--- src/rtl/pmc_frame_sched.sv ---
// Frame scheduler for the pmcc: arms, triggers, waits for frame completion and
// spaces frames by a programmable gap. Optional watchdog under PMC_FRAME_SCHED_WDT_EN.
module pmc_frame_sched #(
    parameter int PERIOD_W    = 24,
    parameter int FRAME_W     = 16,
    parameter int TIMEOUT_CYC = 65536
) (
    input  logic                clk,
    input  logic                rst_n,
    input  logic                cfg_en,
    input  logic                cfg_start,
    input  logic                cfg_abort,
    input  logic [PERIOD_W-1:0] cfg_period,
    input  logic [FRAME_W-1:0]  cfg_frames,
    input  logic                err_clr,
    input  logic                pmcc_wait,
    output logic                trg,
    output logic                pmcc_rst_req,
    output logic                busy,
    output logic                done,
    output logic [FRAME_W-1:0]  frame_cnt,
    output logic                timeout_err
);

    typedef enum logic [2:0] {IDLE, ARM, TRIG, RUN, GAP} state_t;

    state_t              state, state_nx;
    logic [PERIOD_W-1:0] per_sh, gap_cnt, gap_cnt_nx;
    logic [FRAME_W-1:0]  frm_sh, cnt_nx, cnt_inc;
    logic                seen_busy, seen_busy_nx;
    logic                ld_shadow, done_nx, rst_req_nx, wdt_hit, stop;

    assign stop    = cfg_abort | ~cfg_en;
    assign cnt_inc = frame_cnt + FRAME_W'(1);
    assign busy    = (state != IDLE);

    always_comb begin
        state_nx     = state;
        gap_cnt_nx   = gap_cnt;
        seen_busy_nx = seen_busy;
        cnt_nx       = frame_cnt;
        ld_shadow    = 1'b0;
        done_nx      = 1'b0;
        rst_req_nx   = 1'b0;
        if (stop) begin
            state_nx = IDLE;
        end else begin
            case (state)
                IDLE: if (cfg_start) begin
                    ld_shadow = 1'b1;
                    cnt_nx    = '0;
                    state_nx  = ARM;
                end
                ARM: if (pmcc_wait) state_nx = TRIG;
                TRIG: begin
                    seen_busy_nx = 1'b0;
                    state_nx     = RUN;
                end
                RUN: begin
                    // A frame is only complete once the pmcc has been seen busy.
                    if (seen_busy && pmcc_wait) begin
                        cnt_nx = cnt_inc;
                        if (frm_sh != '0 && cnt_inc == frm_sh) begin
                            done_nx  = 1'b1;
                            state_nx = IDLE;
                        end else begin
                            gap_cnt_nx = per_sh;
                            state_nx   = GAP;
                        end
                    end else begin
                        if (!pmcc_wait) seen_busy_nx = 1'b1;
                        if (wdt_hit) begin
                            rst_req_nx = 1'b1;
                            state_nx   = IDLE;
                        end
                    end
                end
                GAP: begin
                    if (gap_cnt == '0) state_nx = ARM;
                    else               gap_cnt_nx = gap_cnt - PERIOD_W'(1);
                end
                default: state_nx = IDLE;
            endcase
        end
    end

    always_ff @(posedge clk or negedge rst_n) begin
        if (!rst_n) begin
            state     <= IDLE;
            per_sh    <= '0;
            frm_sh    <= '0;
            gap_cnt   <= '0;
            seen_busy <= 1'b0;
            frame_cnt <= '0;
            trg       <= 1'b0;
            done      <= 1'b0;
        end else begin
            state     <= state_nx;
            gap_cnt   <= gap_cnt_nx;
            seen_busy <= seen_busy_nx;
            frame_cnt <= cnt_nx;
            trg       <= (state_nx == TRIG);
            done      <= done_nx;
            if (ld_shadow) begin
                per_sh <= cfg_period;
                frm_sh <= cfg_frames;
            end
        end
    end

`ifdef PMC_FRAME_SCHED_WDT_EN
    localparam int WDT_W = $clog2(TIMEOUT_CYC + 1);
    logic [WDT_W-1:0] wdt_cnt;

    // Counts cycles spent in the current RUN visit; restarts on every entry.
    assign wdt_hit = (state == RUN) && (wdt_cnt == WDT_W'(TIMEOUT_CYC - 1));

    always_ff @(posedge clk or negedge rst_n) begin
        if (!rst_n) begin
            wdt_cnt      <= '0;
            pmcc_rst_req <= 1'b0;
            timeout_err  <= 1'b0;
        end else begin
            wdt_cnt      <= (state == RUN) ? wdt_cnt + WDT_W'(1) : '0;
            pmcc_rst_req <= rst_req_nx;
            if (rst_req_nx)   timeout_err <= 1'b1;
            else if (err_clr) timeout_err <= 1'b0;
        end
    end
`else
    logic unused_wdt;
    assign wdt_hit      = 1'b0;
    assign pmcc_rst_req = 1'b0;
    assign timeout_err  = 1'b0;
    assign unused_wdt   = err_clr ^ rst_req_nx ^ (TIMEOUT_CYC == 0);
`endif

endmodule
--- config.mk ---
export PLATFORM = ihp-sg13g2
export DESIGN_NAME = pmc_frame_sched
export DESIGN_NICKNAME = d
export VERILOG_FILES = /design/src/rtl/pmc_frame_sched.sv
export SDC_FILE = /design/constraint.sdc
export NUM_CORES = 1
export LEC_CHECK = 0
export ABC_AREA = 1
export BUFFER_PORTS_ARGS = -buffer_cell sg13g2_buf_2
export CORE_ASPECT_RATIO = 0.7
export CORE_MARGIN = 20
export CORE_UTILIZATION = 45
export DETAILED_ROUTE_END_ITERATION = 12
export GPL_TIMING_DRIVEN = 0
export PLACE_DENSITY = 0.69
export SETUP_SLACK_MARGIN = 0.02
export SKIP_LAST_GASP = 1
export SLEW_MARGIN = 20
export SYNTH_ARGS = -nofsm -noshare
export SYNTH_HDL_FRONTEND = slang
export SYNTH_SLANG_ARGS = --single-unit
--- constraint.sdc ---
create_clock -name clk -period 2.2 [get_ports clk]
set_clock_uncertainty 0.15 [all_clocks]
set_input_delay 0.22 -clock clk [delete_from_list [all_inputs] [get_ports clk]]
set_output_delay 0.22 -clock clk [all_outputs]
set_load 0.02 [all_outputs]
==> summary.md, run 1 <==
| Metric | Value |
|---|---|
| Outcome | finished with violations |
| Failing checks | max-fanout violations, negative setup slack |
| Synthesis warning total | 1 |
| Final cell utilization of the core | 63.1% |
| WP data arrival | 2.35 ns |
| Count of clock tree sinks | 86 |
| Post-route insts no fill | 750 |
| Number of cells on the worst hold path | 4 |
| Setup repair after global routing missed its margin | yes |
| Total grt overflow | 0 |
| Total wire length | 18000 µm |
| Critical path capture point type | flop |
| Worst hold path type | input pin to flop |
| Commonest cells post-synth | sg13g2_nand2_1 (109), sg13g2_dfrbpq_1 (86), sg13g2_o21ai_1 (56) |
| Compound-Gate Fraction of Synth Area | 9.01% |
| Pins over their fanout limit | 1 |
| CP bufs+invs | 3 |
| Peak fanout along the critical path | 8 |
| Largest vdd supply drop | 12.3 mV |
| Total power after layout | 4330 µW |
| Clock period minus final worst setup slack | 2.32 ns |
| Most numerous cell on the critical path | sg13g2_nand2_2 |
| Via count of the routed design | 4225 |
| # port buffers | 64 |
| Routed wire length per instance | 23.9 µm |
| Post-synthesis register bit count | 86 |
| Slowest-stage cell, CP | sg13g2_nand4_1 |
| Kind of start point of the critical path | flop |
| Area overhead of the layout relative to synthesis | 34.8% |
| Final max-slew violation count | 0 |
| Average size of a mapped cell | 15.4 µm² |
| Maximum number of pins on one net before global-route repair | 17 |
| Well-tap cell count | 0 |
| FF-to-FF End | gap_cnt[19] |
| Final clock period utilization by the worst path | 105% |
| Total CTS buffers | 17 |
| Number of nets with antenna violations after routing | 0 |
| DP Worst Slack | -0.586 ns |
| Netlist cell types | 28 |
| Insertion delay to the later sink of the worst-skew pair | 0.30 ns |
| Number of DRC markers in iteration 0 | 235 |
| Main flop type after synthesis | sg13g2_dfrbpq_1 |
| Worst slew margin relative to its limit | 77.1% |
| Vias in the first global route | 4466 |
| Crit path kind | flop to flop |
| Maximum capacitance violations | 0 |
| Final number of setup-violating endpoints | 25 |
| Number of top-level design ports | 68 |
| Clock edge transition at the registers on the reported setup and hold paths | 0.03 ns |
| Die Height | 154 µm |
| Total power per unit cell area | 387 mW/mm² |
| Multiplexer share of the synthesized area | 4.37% |
| Global-route total usage across every layer | 7.93% |
| Critical path depth in cells | 17 |
| Instance count of the mapped netlist | 538 |
| Starting density of the core | 46.8% |
| Antenna violations before repair | 0 |
| Smallest hold slack | 0.0331 ns |
| Cell-by-cell listing of the critical path | nand2_2, nor3_2, nand4_1, nor3_2, buf_1, nand4_1, nand2_1, xnor2_1, nand3_1, a21oi_1, nand3_1, nand2_2, nand2_2, buf_8, buf_16, nand2_2, nand2_2 |
| Critical path's top delay family | simple AND/OR/NAND/NOR gates |
| Fraction of synthesized cell area in xor and xnor cells | 3.67% |
| Most common cell in the synthesized netlist | sg13g2_nand2_1 |
| Reg2reg setup slack | -0.12 ns |
| Detailed-route DRC error count | 0 |
| Post-synthesis share of cell area spent on and, or, nand and nor gates | 25.9% |
| Peak per-stage delay on the critical path | 0.21 ns |
| Fraction of layout instances using a drive strength above 1 | 21.9% |
| Final antenna diode count | 0 |
| Placement row count | 29 |
| Final hold violation count | 0 |
| Synth area leader | sg13g2_dfrbpq_1 |
| Crit path capture | gap_cnt[19] |
| Maximum clock insertion buffer count | 2 |
| Leakage dissipation | 0.496 µW |
| Critical path data required time | 2.23 ns |
| Placed Instances | 635 |
| Reg2reg path depth | 17 |
| Critical path startpoint | frame_cnt[0] |
| Die Footprint | 0.0311 mm² |
| Core box area | 0.0177 mm² |
| Detailed Place HPWL | 13100 µm |
| Cell types occupying the most area after synthesis | sg13g2_dfrbpq_1 (51%), sg13g2_nand2_1 (9.5%), sg13g2_o21ai_1 (6.1%), sg13g2_nand3_1 (4.8%), sg13g2_mux2_1 (4.4%) |
| Fraction of post-synthesis cell area in the top cell type by area | 50.8% |
| Final worst setup slack | -0.116 ns |
| TritonCTS clock tree | built |
| Cell area after synthesis | 0.00830 mm² |
| Number of H-tree levels | 4 |
| Origin of the critical flop-to-flop path | frame_cnt[0] |
| Achievable Freq | 0.432 GHz |
| Largest family of logic cells by synthesized area | simple AND/OR/NAND/NOR gates |
| Sequential-to-total area share from yosys stat | 50.8% |
| CTS root buf | sg13g2_buf_8 |
| Drt pass-1 iters | 4 |
| Floorplan die width | 202 µm |
| Slew at the pin with the worst max-slew slack | 0.574 ns |
| Final GP Congestion | 0.504 |
| First-pass GRT wire length | 28400 µm |
| Via count normalized by instance count | 5.63 |
| # nets final | 789 |
==> repair_timing <==
item / CTS / global route
endpoints found under the setup margin: 27 / 27
resized for setup: 34 / 19
hold endpoints to repair: 41 / 0
pin swaps: 15 / 28
hold buffers: 41 / 0
setup buffers: 27 / 21
==> flip-flops by register name, summed over array words and instances (netlist names) <==
name / count
frm_sh: 16
gap_cnt: 24
done: 1
per_sh: 24
state: 3
trg: 1
seen_busy: 1
frame_cnt: 16
==> per-layer routing <==
metal,track usage [%],wire length [µm],vias to the layer above
Metal4,0.0862,505,0
Metal3,13.3,8380,103
Metal5,0,0,-
Metal1,-,-,2234
Metal2,19.0,9060,1888
==> worst min-delay path by stage <==
stage | from | endpoint | slack [ns]
after global routing | pmcc_wait | state[1] | 0.01
after CTS | pmcc_wait | state[1] | 0.002
after floorplan | seen_busy | seen_busy | 0.11
after detailed placement | seen_busy | seen_busy | 0.13
after global placement | seen_busy | seen_busy | 0.12
final | cfg_start | trg | 0.03
==> cell type report <==
| cell class | instances | area, µm² |
|---|---|---|
| plain buffers | 21 | 207 |
| clock inverters | 10 | 54.4 |
| tie cells | 2 | 14.5 |
| inverters | 56 | 310 |
| multi-input cells | 373 | 3630 |
| flip-flops and latches | 86 | 4220 |
| repair buffers | 185 | 1990 |
| fillers | 907 | 6550 |
| clock buffers | 17 | 749 |
==> cells in the final DEF (no fill, tap or decap), types with 3 or more instances in the layout <==
cell / Yosys / final
sg13g2_inv_2: 1 / 3
sg13g2_dfrbpq_2: 0 / 6
sg13g2_nor3_1: 8 / 7
sg13g2_a21o_1: 3 / 3
sg13g2_xor2_1: 3 / 3
sg13g2_nand2b_1: 4 / 4
sg13g2_buf_2: 2 / 71
sg13g2_mux2_1: 20 / 20
sg13g2_buf_8: 2 / 8
sg13g2_buf_1: 17 / 83
sg13g2_inv_1: 55 / 63
sg13g2_and2_1: 4 / 4
sg13g2_buf_16: 0 / 18
sg13g2_nor4_1: 4 / 4
sg13g2_xnor2_1: 18 / 18
sg13g2_a22oi_1: 6 / 6
sg13g2_dfrbpq_1: 86 / 80
sg13g2_dlygate4sd3_1: 0 / 41
sg13g2_nand3_1: 44 / 44
sg13g2_a21oi_1: 15 / 15
sg13g2_nor2b_1: 5 / 5
sg13g2_nand2_1: 109 / 95
sg13g2_nor2_2: 5 / 6
sg13g2_nor3_2: 5 / 6
sg13g2_nand4_1: 4 / 4
sg13g2_nor2_1: 30 / 29
sg13g2_nand2_2: 29 / 43
sg13g2_o21ai_1: 56 / 56
==> where the power goes <==
| part | switching [µW] | total, µW | internal (µW) |
|---|---|---|---|
| registers | 57.4 | 2370 | 2310 |
| clock network | 504 | 1610 | 1100 |
| logic | 169 | 358 | 189 |
| total | 730 | 4330 | 3600 |
==> worst reg2reg max path, stage delays in order, from the launching register on <==
cell	delay, ns
sg13g2_dfrbpq_2	0.20
sg13g2_nand2_2	0.06
sg13g2_nor3_2	0.11
sg13g2_nand4_1	0.19
sg13g2_nor3_2	0.14
sg13g2_buf_1	0.11
sg13g2_nand4_1	0.21
sg13g2_nand2_1	0.13
sg13g2_xnor2_1	0.11
sg13g2_nand3_1	0.11
sg13g2_a21oi_1	0.09
sg13g2_nand3_1	0.12
sg13g2_nand2_2	0.10
sg13g2_nand2_2	0.10
sg13g2_buf_8	0.10
sg13g2_buf_16	0.08
sg13g2_nand2_2	0.03
sg13g2_nand2_2	0.04
==> per-stage QoR <==
step | cell area, µm² | setup TNS, ns
3_5_place_dp | 9120 | -12.32
5_1_grt | 11200 | -5.94
4_1_cts | 11000 | -2.88
3_3_place_gp | 8880 | -7.60
6_report | 11200 | -2.50
2_1_floorplan | 8300 | 0
==> logic make-up (layout without fill, tap and decap cells) <==
group           after synthesis  in the layout
xor+xnor                     21             21
flops                        86             86
buf+inv                      78            289
other cells                   1              2
simple gates                252            252
mux                          20             20
compound gates               80             80
Note: power is estimated with default switching activity, not from simulation.
==> run 2: changes to the inputs <==
--- a/config.mk
+++ b/config.mk
@@ -6,13 +6,13 @@
 export NUM_CORES = 1
 export LEC_CHECK = 0
 export ABC_AREA = 1
-export BUFFER_PORTS_ARGS = -buffer_cell sg13g2_buf_2
+export BUFFER_PORTS_ARGS = -buffer_cell sg13g2_buf_4
 export CORE_ASPECT_RATIO = 0.7
 export CORE_MARGIN = 20
 export CORE_UTILIZATION = 45
 export DETAILED_ROUTE_END_ITERATION = 12
 export GPL_TIMING_DRIVEN = 0
-export PLACE_DENSITY = 0.69
+export PLACE_DENSITY = 0.7
 export SETUP_SLACK_MARGIN = 0.02
 export SKIP_LAST_GASP = 1
 export SLEW_MARGIN = 20
==> constraint.sdc (replaced) <==
create_clock -name clk -period 2.2 [get_ports clk]
set_clock_uncertainty 0.15 [all_clocks]
set_input_delay 0.22 -clock clk [delete_from_list [all_inputs] [get_ports clk]]
set_output_delay 0.22 -clock clk [all_outputs]
set_load 0.1 [all_outputs]
==> run 2 against run 1 <==
Compared with the run above: highest routed layer is now Metal5; via count increased by 1.3%; hold slack gained 0.0069 ns; combinational power rose by 11%; die area is the same; clock power hardly changed; core utilization grew 2.6 points; critical endpoint is now gap_cnt[13]; critical path depth rose by 9; flip-flop and latch count did not move; cell count up 1.9%; the flow still finishes with violations (max-fanout violations, negative setup slack); non-clock buffer count is 9 higher; clock-buffer cell count is 5 higher; power grew 1.7%.
==> summary.md, run 2 (synthesis gave the netlist of run 1 again) <==
| Metric | Value |
|---|---|
| Core box area | 0.0177 mm² |
| Kind of start point of the critical path | flop |
| Starting density of the core | 46.8% |
| Number of nets with antenna violations after routing | 0 |
| Insertion delay to the later sink of the worst-skew pair | 0.30 ns |
| Number of H-tree levels | 4 |
| Final GP Congestion | 0.505 |
| Final number of setup-violating endpoints | 25 |
| Total grt overflow | 0 |
| Number of DRC markers in iteration 0 | 251 |
| CTS root buf | sg13g2_buf_8 |
| Metal2 WL | 9380 µm |
| Final hold violation count | 0 |
| Crit path kind | flop to flop |
| Global-route total usage across every layer | 8.08% |
| Drt pass-1 iters | 4 |
| Total power per unit cell area | 378 mW/mm² |
| Floorplan die width | 202 µm |
| Total CTS buffers | 17 |
| Critical path data required time | 2.23 ns |
| Commonest non-fill, non-tap cell in the layout | sg13g2_nand2_1 |
| Registers with the most flip-flops | gap_cnt x24, per_sh x24 |
| Final clock period utilization by the worst path | 108% |
| Total power after layout | 4400 µW |
| Maximum number of pins on one net before global-route repair | 17 |
| First-pass GRT wire length | 29200 µm |
| Setup repair after global routing missed its margin | yes |
| Via count normalized by instance count | 5.60 |
| Detailed Place HPWL | 13600 µm |
| Outcome | finished with violations |
| Total wire length | 18500 µm |
| Pins over their fanout limit | 1 |
| Fraction of layout instances using a drive strength above 1 | 22.3% |
| Failing checks | max-fanout violations, negative setup slack |
| TritonCTS clock tree | built |
| Worst slew margin relative to its limit | 76.6% |
| Final worst setup slack | -0.170 ns |
| Maximum capacitance violations | 0 |
| Critical path capture point type | flop |
| Total Metal4 wirelength after detailed routing | 674 µm |
| Vias in the first global route | 4385 |
| Most used cells in the layout excluding fill and tap cells | sg13g2_nand2_1 (96), sg13g2_buf_1 (93), sg13g2_dfrbpq_1 (80) |
| Slew at the pin with the worst max-slew slack | 0.588 ns |
| Worst hold path type | input pin to flop |
| Area overhead of the layout relative to synthesis | 40.3% |
| Number of inserted filler cells in the final layout | 853 |
| Peak fanout along the critical path | 3 |
| Number of top-level design ports | 68 |
| Detailed-route DRC error count | 0 |
| Final max-slew violation count | 0 |
| Achievable Freq | 0.422 GHz |
| Via count of the routed design | 4278 |
| Largest vdd supply drop | 6.50 mV |
| # port buffers | 64 |
| DR WL Metal3 | 8440 µm |
| Well-tap cell count | 0 |
| Final-layout setup total negative slack | -3.00 ns |
| Maximum clock insertion buffer count | 2 |
| Clock period minus final worst setup slack | 2.37 ns |
| Die Height | 154 µm |
| Die Footprint | 0.0311 mm² |
| Placement row count | 29 |
| WP data arrival | 2.40 ns |
| Final antenna diode count | 0 |
| Leakage dissipation | 0.482 µW |
| Count of clock tree sinks | 86 |
| Routed wire length per instance | 24.3 µm |
| # nets final | 798 |
| Antenna violations before repair | 0 |
| Clock edge transition at the registers on the reported setup and hold paths | 0.03 ns |
-- run 2: cell types whose count changed in the layout (fill, tap and decap cells not counted), sizes merged --
cell | previous run | this run
buf | 182 | 195
dlygate4sd3 | 41 | 42
-- run 2: path summary, 6_finish.rpt --
check / start / cells after the start / to / slack [ns]
max: gap_cnt[2] / 26 / gap_cnt[13] / -0.17
min: cfg_en / 3 / state[0] / 0.04
max reg2reg: gap_cnt[2] / 26 / gap_cnt[13] / -0.17
min reg2reg: seen_busy / 2 / seen_busy / 0.14
max in group asynchronous: rst_n / 5 / per_sh[5] / 0.98
min in group asynchronous: rst_n / 3 / per_sh[17] / 0.29
-- run 2: layout make-up --
| cell class | instances | area (µm²) | area share [%] |
|---|---|---|---|
| clock inverters | 10 | 54.4 | 0.468 |
| tie cells | 2 | 14.5 | 0.125 |
| repair buffers | 194 | 2410 | 20.7 |
| flip-flops and latches | 86 | 4220 | 36.3 |
| inverters | 56 | 308 | 2.65 |
| clock buffers | 22 | 786 | 6.75 |
| plain buffers | 21 | 192 | 1.65 |
| multi-input cells | 373 | 3640 | 31.3 |
-- run 2: power breakdown --
part           internal (µW)  switching (µW)
logic                    212             184
registers               2310            56.2
clock network           1130             513
total                   3650             754
-- run 2: stage by stage --
| step | worst slack, ns | cell area (µm²) | std cells | hold WS [ns] | utilization, % |
|---|---|---|---|---|---|
| CTS | -0.0909 | 11400 | 741 | 0.0252 | 64.4 |
| floorplan | -0.120 | 8320 | 539 | 0.111 | - |
| finish | -0.170 | 11600 | 764 | 0.0400 | 65.6 |
| global route | -0.341 | 11600 | 764 | 0.0381 | 65.6 |
| global placement | -0.306 | 9250 | 603 | 0.122 | 52.2 |
| detailed placement | -0.638 | 9490 | 636 | 0.124 | 53.5 |
-- run 2: critical path: stages, from the launching register on --
cell             delay [ns]
sg13g2_dfrbpq_1        0.19
sg13g2_nor3_2          0.12
sg13g2_nand2_2         0.09
sg13g2_nor2_2          0.09
sg13g2_nand2_2         0.07
sg13g2_nor2_2          0.09
sg13g2_nand2_2         0.07
sg13g2_inv_2           0.05
sg13g2_nand3_1         0.12
sg13g2_buf_1           0.10
sg13g2_buf_1           0.06
sg13g2_buf_1           0.06
sg13g2_buf_1           0.06
sg13g2_buf_1           0.07
sg13g2_buf_1           0.06
sg13g2_buf_1           0.06
sg13g2_buf_1           0.06
sg13g2_buf_1           0.06
sg13g2_buf_1           0.06
sg13g2_buf_1           0.06
sg13g2_buf_1           0.06
sg13g2_buf_1           0.07
sg13g2_and2_1          0.07
sg13g2_o21ai_1         0.09
sg13g2_o21ai_1         0.09
sg13g2_nand2_2         0.05
sg13g2_nand2_2         0.04
-- run 2: metal layers --
layer / track usage [%] / part of all wire [%]
Metal4: 0 / 3.6
Metal2: 19.5 / 51
Metal3: 13.5 / 46
Metal5: 0 / 0.18
-- run 2: repair_timing --
action | in CTS | in global routing
setup buffers | 32 | 23
hold buffers | 42 | 0
gates resized for setup | 36 | 16
endpoints found under the setup margin | 27 | 27
pin swaps | 14 | 23
hold endpoints to repair | 42 | 0
==> run 3: changes to the inputs <==
--- a/config.mk
+++ b/config.mk
@@ -9,10 +9,10 @@
 export BUFFER_PORTS_ARGS = -buffer_cell sg13g2_buf_4
 export CORE_ASPECT_RATIO = 0.7
 export CORE_MARGIN = 20
-export CORE_UTILIZATION = 45
+export CORE_UTILIZATION = 52
 export DETAILED_ROUTE_END_ITERATION = 12
 export GPL_TIMING_DRIVEN = 0
-export PLACE_DENSITY = 0.7
+export PLACE_DENSITY = 0.79
 export SETUP_SLACK_MARGIN = 0.02
 export SKIP_LAST_GASP = 1
 export SLEW_MARGIN = 20
==> run 3 against run 2 <==
Compared with the run above: the run still ends with max-fanout violations, negative setup slack unresolved; via count is 17% higher; critical path type unchanged; global-route usage up 1.8 points; sequential share of layout area down 1.1 points; critical path depth shrank 7; clock-buffer cell count stayed put; first-iteration DRC count increased by 48%; sequential power about the same; largest power group unchanged.
==> summary.md, run 3 (synthesis gave the netlist of run 1 again) <==
| Metric | Value |
|---|---|
| Registers with the most flip-flops | gap_cnt x24, per_sh x24 |
| Fraction of layout instances using a drive strength above 1 | 22.4% |
| Number of nets with antenna violations after routing | 0 |
| Total power per unit cell area | 370 mW/mm² |
| Final max-slew violation count | 0 |
| CTS root buf | sg13g2_buf_8 |
| Global-route total usage across every layer | 9.93% |
| Maximum capacitance violations | 0 |
| # nets final | 842 |
| Die Footprint | 0.0278 mm² |
| Commonest non-fill, non-tap cell in the layout | sg13g2_buf_1 |
| Well-tap cell count | 0 |
| Routed wire length per instance | 27.3 µm |
| # port buffers | 64 |
| Worst hold path type | input pin to flop |
| Final antenna diode count | 0 |
| Clock edge transition at the registers on the reported setup and hold paths | 0.03 ns |
| Final hold violation count | 0 |
| Count of clock tree sinks | 86 |
| Leakage dissipation | 0.330 µW |
| Placement row count | 27 |
| Crit path kind | flop to flop |
| Total CTS buffers | 17 |
| Drt pass-1 iters | 5 |
| Origin of the critical flop-to-flop path | frame_cnt[0] |
| Final cell utilization of the core | 78.1% |
| Final number of setup-violating endpoints | 25 |
| Clock period minus final worst setup slack | 2.49 ns |
| Most used cells in the layout excluding fill and tap cells | sg13g2_buf_1 (134), sg13g2_nand2_1 (91), sg13g2_dfrbpq_1 (79) |
| Area overhead of the layout relative to synthesis | 44.9% |
| Via count of the routed design | 4985 |
| Setup repair after global routing missed its margin | yes |
| Outcome | finished with violations |
| Maximum clock insertion buffer count | 2 |
| Multi-input gate area in the final layout | 0.00367 mm² |
| Final worst setup slack | -0.291 ns |
| Failing checks | max-fanout violations, negative setup slack |
| Metal2 WL | 11100 µm |
| Critical path startpoint | frame_cnt[0] |
| Total grt overflow | 0 |
| First-pass GRT wire length | 31800 µm |
| Hold path startpoint | cfg_en |
| Critical path capture point type | flop |
| Critical path data required time | 2.22 ns |
| Total wire length | 22000 µm |
| Number of inserted filler cells in the final layout | 575 |
| Die Height | 146 µm |
| Via count normalized by instance count | 6.17 |
| Detailed-route DRC error count | 0 |
| Total Metal4 wirelength after detailed routing | 1910 µm |
| Peak fanout along the critical path | 8 |
| Area occupied by registers | 0.00423 mm² |
| Number of H-tree levels | 4 |
| Antenna violations before repair | 0 |
| Detailed Place HPWL | 13300 µm |
| Insertion delay to the later sink of the worst-skew pair | 0.30 ns |
| Kind of start point of the critical path | flop |
| Number of top-level design ports | 68 |
| Vias in the first global route | 4797 |
| Maximum number of pins on one net before global-route repair | 17 |
| TritonCTS clock tree | built |
| Final clock period utilization by the worst path | 113% |
| Worst slew margin relative to its limit | 74.1% |
| DR WL Metal3 | 8950 µm |
| Floorplan die width | 191 µm |
| Achievable Freq | 0.401 GHz |
| Final GP Congestion | 0.497 |
| Number of DRC markers in iteration 0 | 372 |
| Largest vdd supply drop | 5.63 mV |
| WP data arrival | 2.51 ns |
| Pins over their fanout limit | 1 |
| Starting density of the core | 53.9% |
| Smallest hold slack | 0.0459 ns |
| Core box area | 0.0154 mm² |
| Slew at the pin with the worst max-slew slack | 0.649 ns |
==> run 3: changes by cell type in the layout (fill, tap and decap cells not counted), sizes merged <==
cell,delta
buf,+44
==> run 3: worst paths after layout <==
check	to	slack, ns	depth (start not counted)
hold / removal	state[0]	0.05	3
setup / recovery	gap_cnt[19]	-0.29	19
max in group asynchronous	per_sh[12]	1.21	4
hold reg to reg	gap_cnt[16]	0.15	2
setup reg to reg	gap_cnt[19]	-0.29	19
min in group asynchronous	per_sh[11]	0.13	2
==> run 3: layer usage <==
metal / up-vias / share of wire, % / track usage [%]
Metal1: 2350 / - / -
Metal2: 2273 / 50 / 25.5
Metal3: 349 / 41 / 14.9
Metal4: 13 / 8.7 / 0.579
Metal5: - / 0.44 / 0
==> run 3: final cells by class <==
class,instances,share of cell area [%]
buffer,21,1.60
tie,2,0.121
inverter,56,2.57
clock inverter,10,0.453
timing repair buffer,238,23.0
sequential,86,35.2
clock buffer,22,6.54
multi-input combinational,373,30.5
==> run 3: power breakdown <==
| part | total (µW) | switching [µW] | internal (µW) |
|---|---|---|---|
| Sequential | 2370 | 62.1 | 2310 |
| Combinational | 420 | 204 | 216 |
| Clock | 1650 | 527 | 1130 |
==> run 3: repair_timing <==
item	in CTS	in global routing
hold endpoints to repair	42	0
gates resized for setup	38	25
setup buffers	99	19
pin swaps	23	23
hold buffers	42	0
endpoints found under the setup margin	27	28
==> run 3: worst max-delay path: stages (launching register included) <==
cell	delay [ns]
sg13g2_dfrbpq_2	0.19
sg13g2_nand2_2	0.06
sg13g2_nor3_2	0.12
sg13g2_nand4_1	0.11
sg13g2_buf_2	0.11
sg13g2_nor3_2	0.11
sg13g2_nand3_1	0.18
sg13g2_nor3_2	0.15
sg13g2_buf_2	0.12
sg13g2_buf_1	0.08
sg13g2_xnor2_1	0.12
sg13g2_xnor2_1	0.10
sg13g2_nor2_1	0.07
sg13g2_nand3_1	0.16
sg13g2_nand2_2	0.11
sg13g2_nand2_2	0.13
sg13g2_buf_8	0.12
sg13g2_buf_16	0.08
sg13g2_nand2_2	0.03
sg13g2_nand2_1	0.07
==> run 3: per-stage QoR <==
stage	cell area, µm²	worst slack, ns	TNS, ns	total power, µW	cells
floorplan	8320	-0.120	-2.53	2580	539
global placement	9250	-0.281	-6.35	2690	603
detailed placement	9490	-0.628	-13.26	2720	636
CTS	11900	-0.0599	-1.18	4420	805
global route	12000	-0.425	-9.29	4560	808
finish	12000	-0.291	-6.02	4440	808
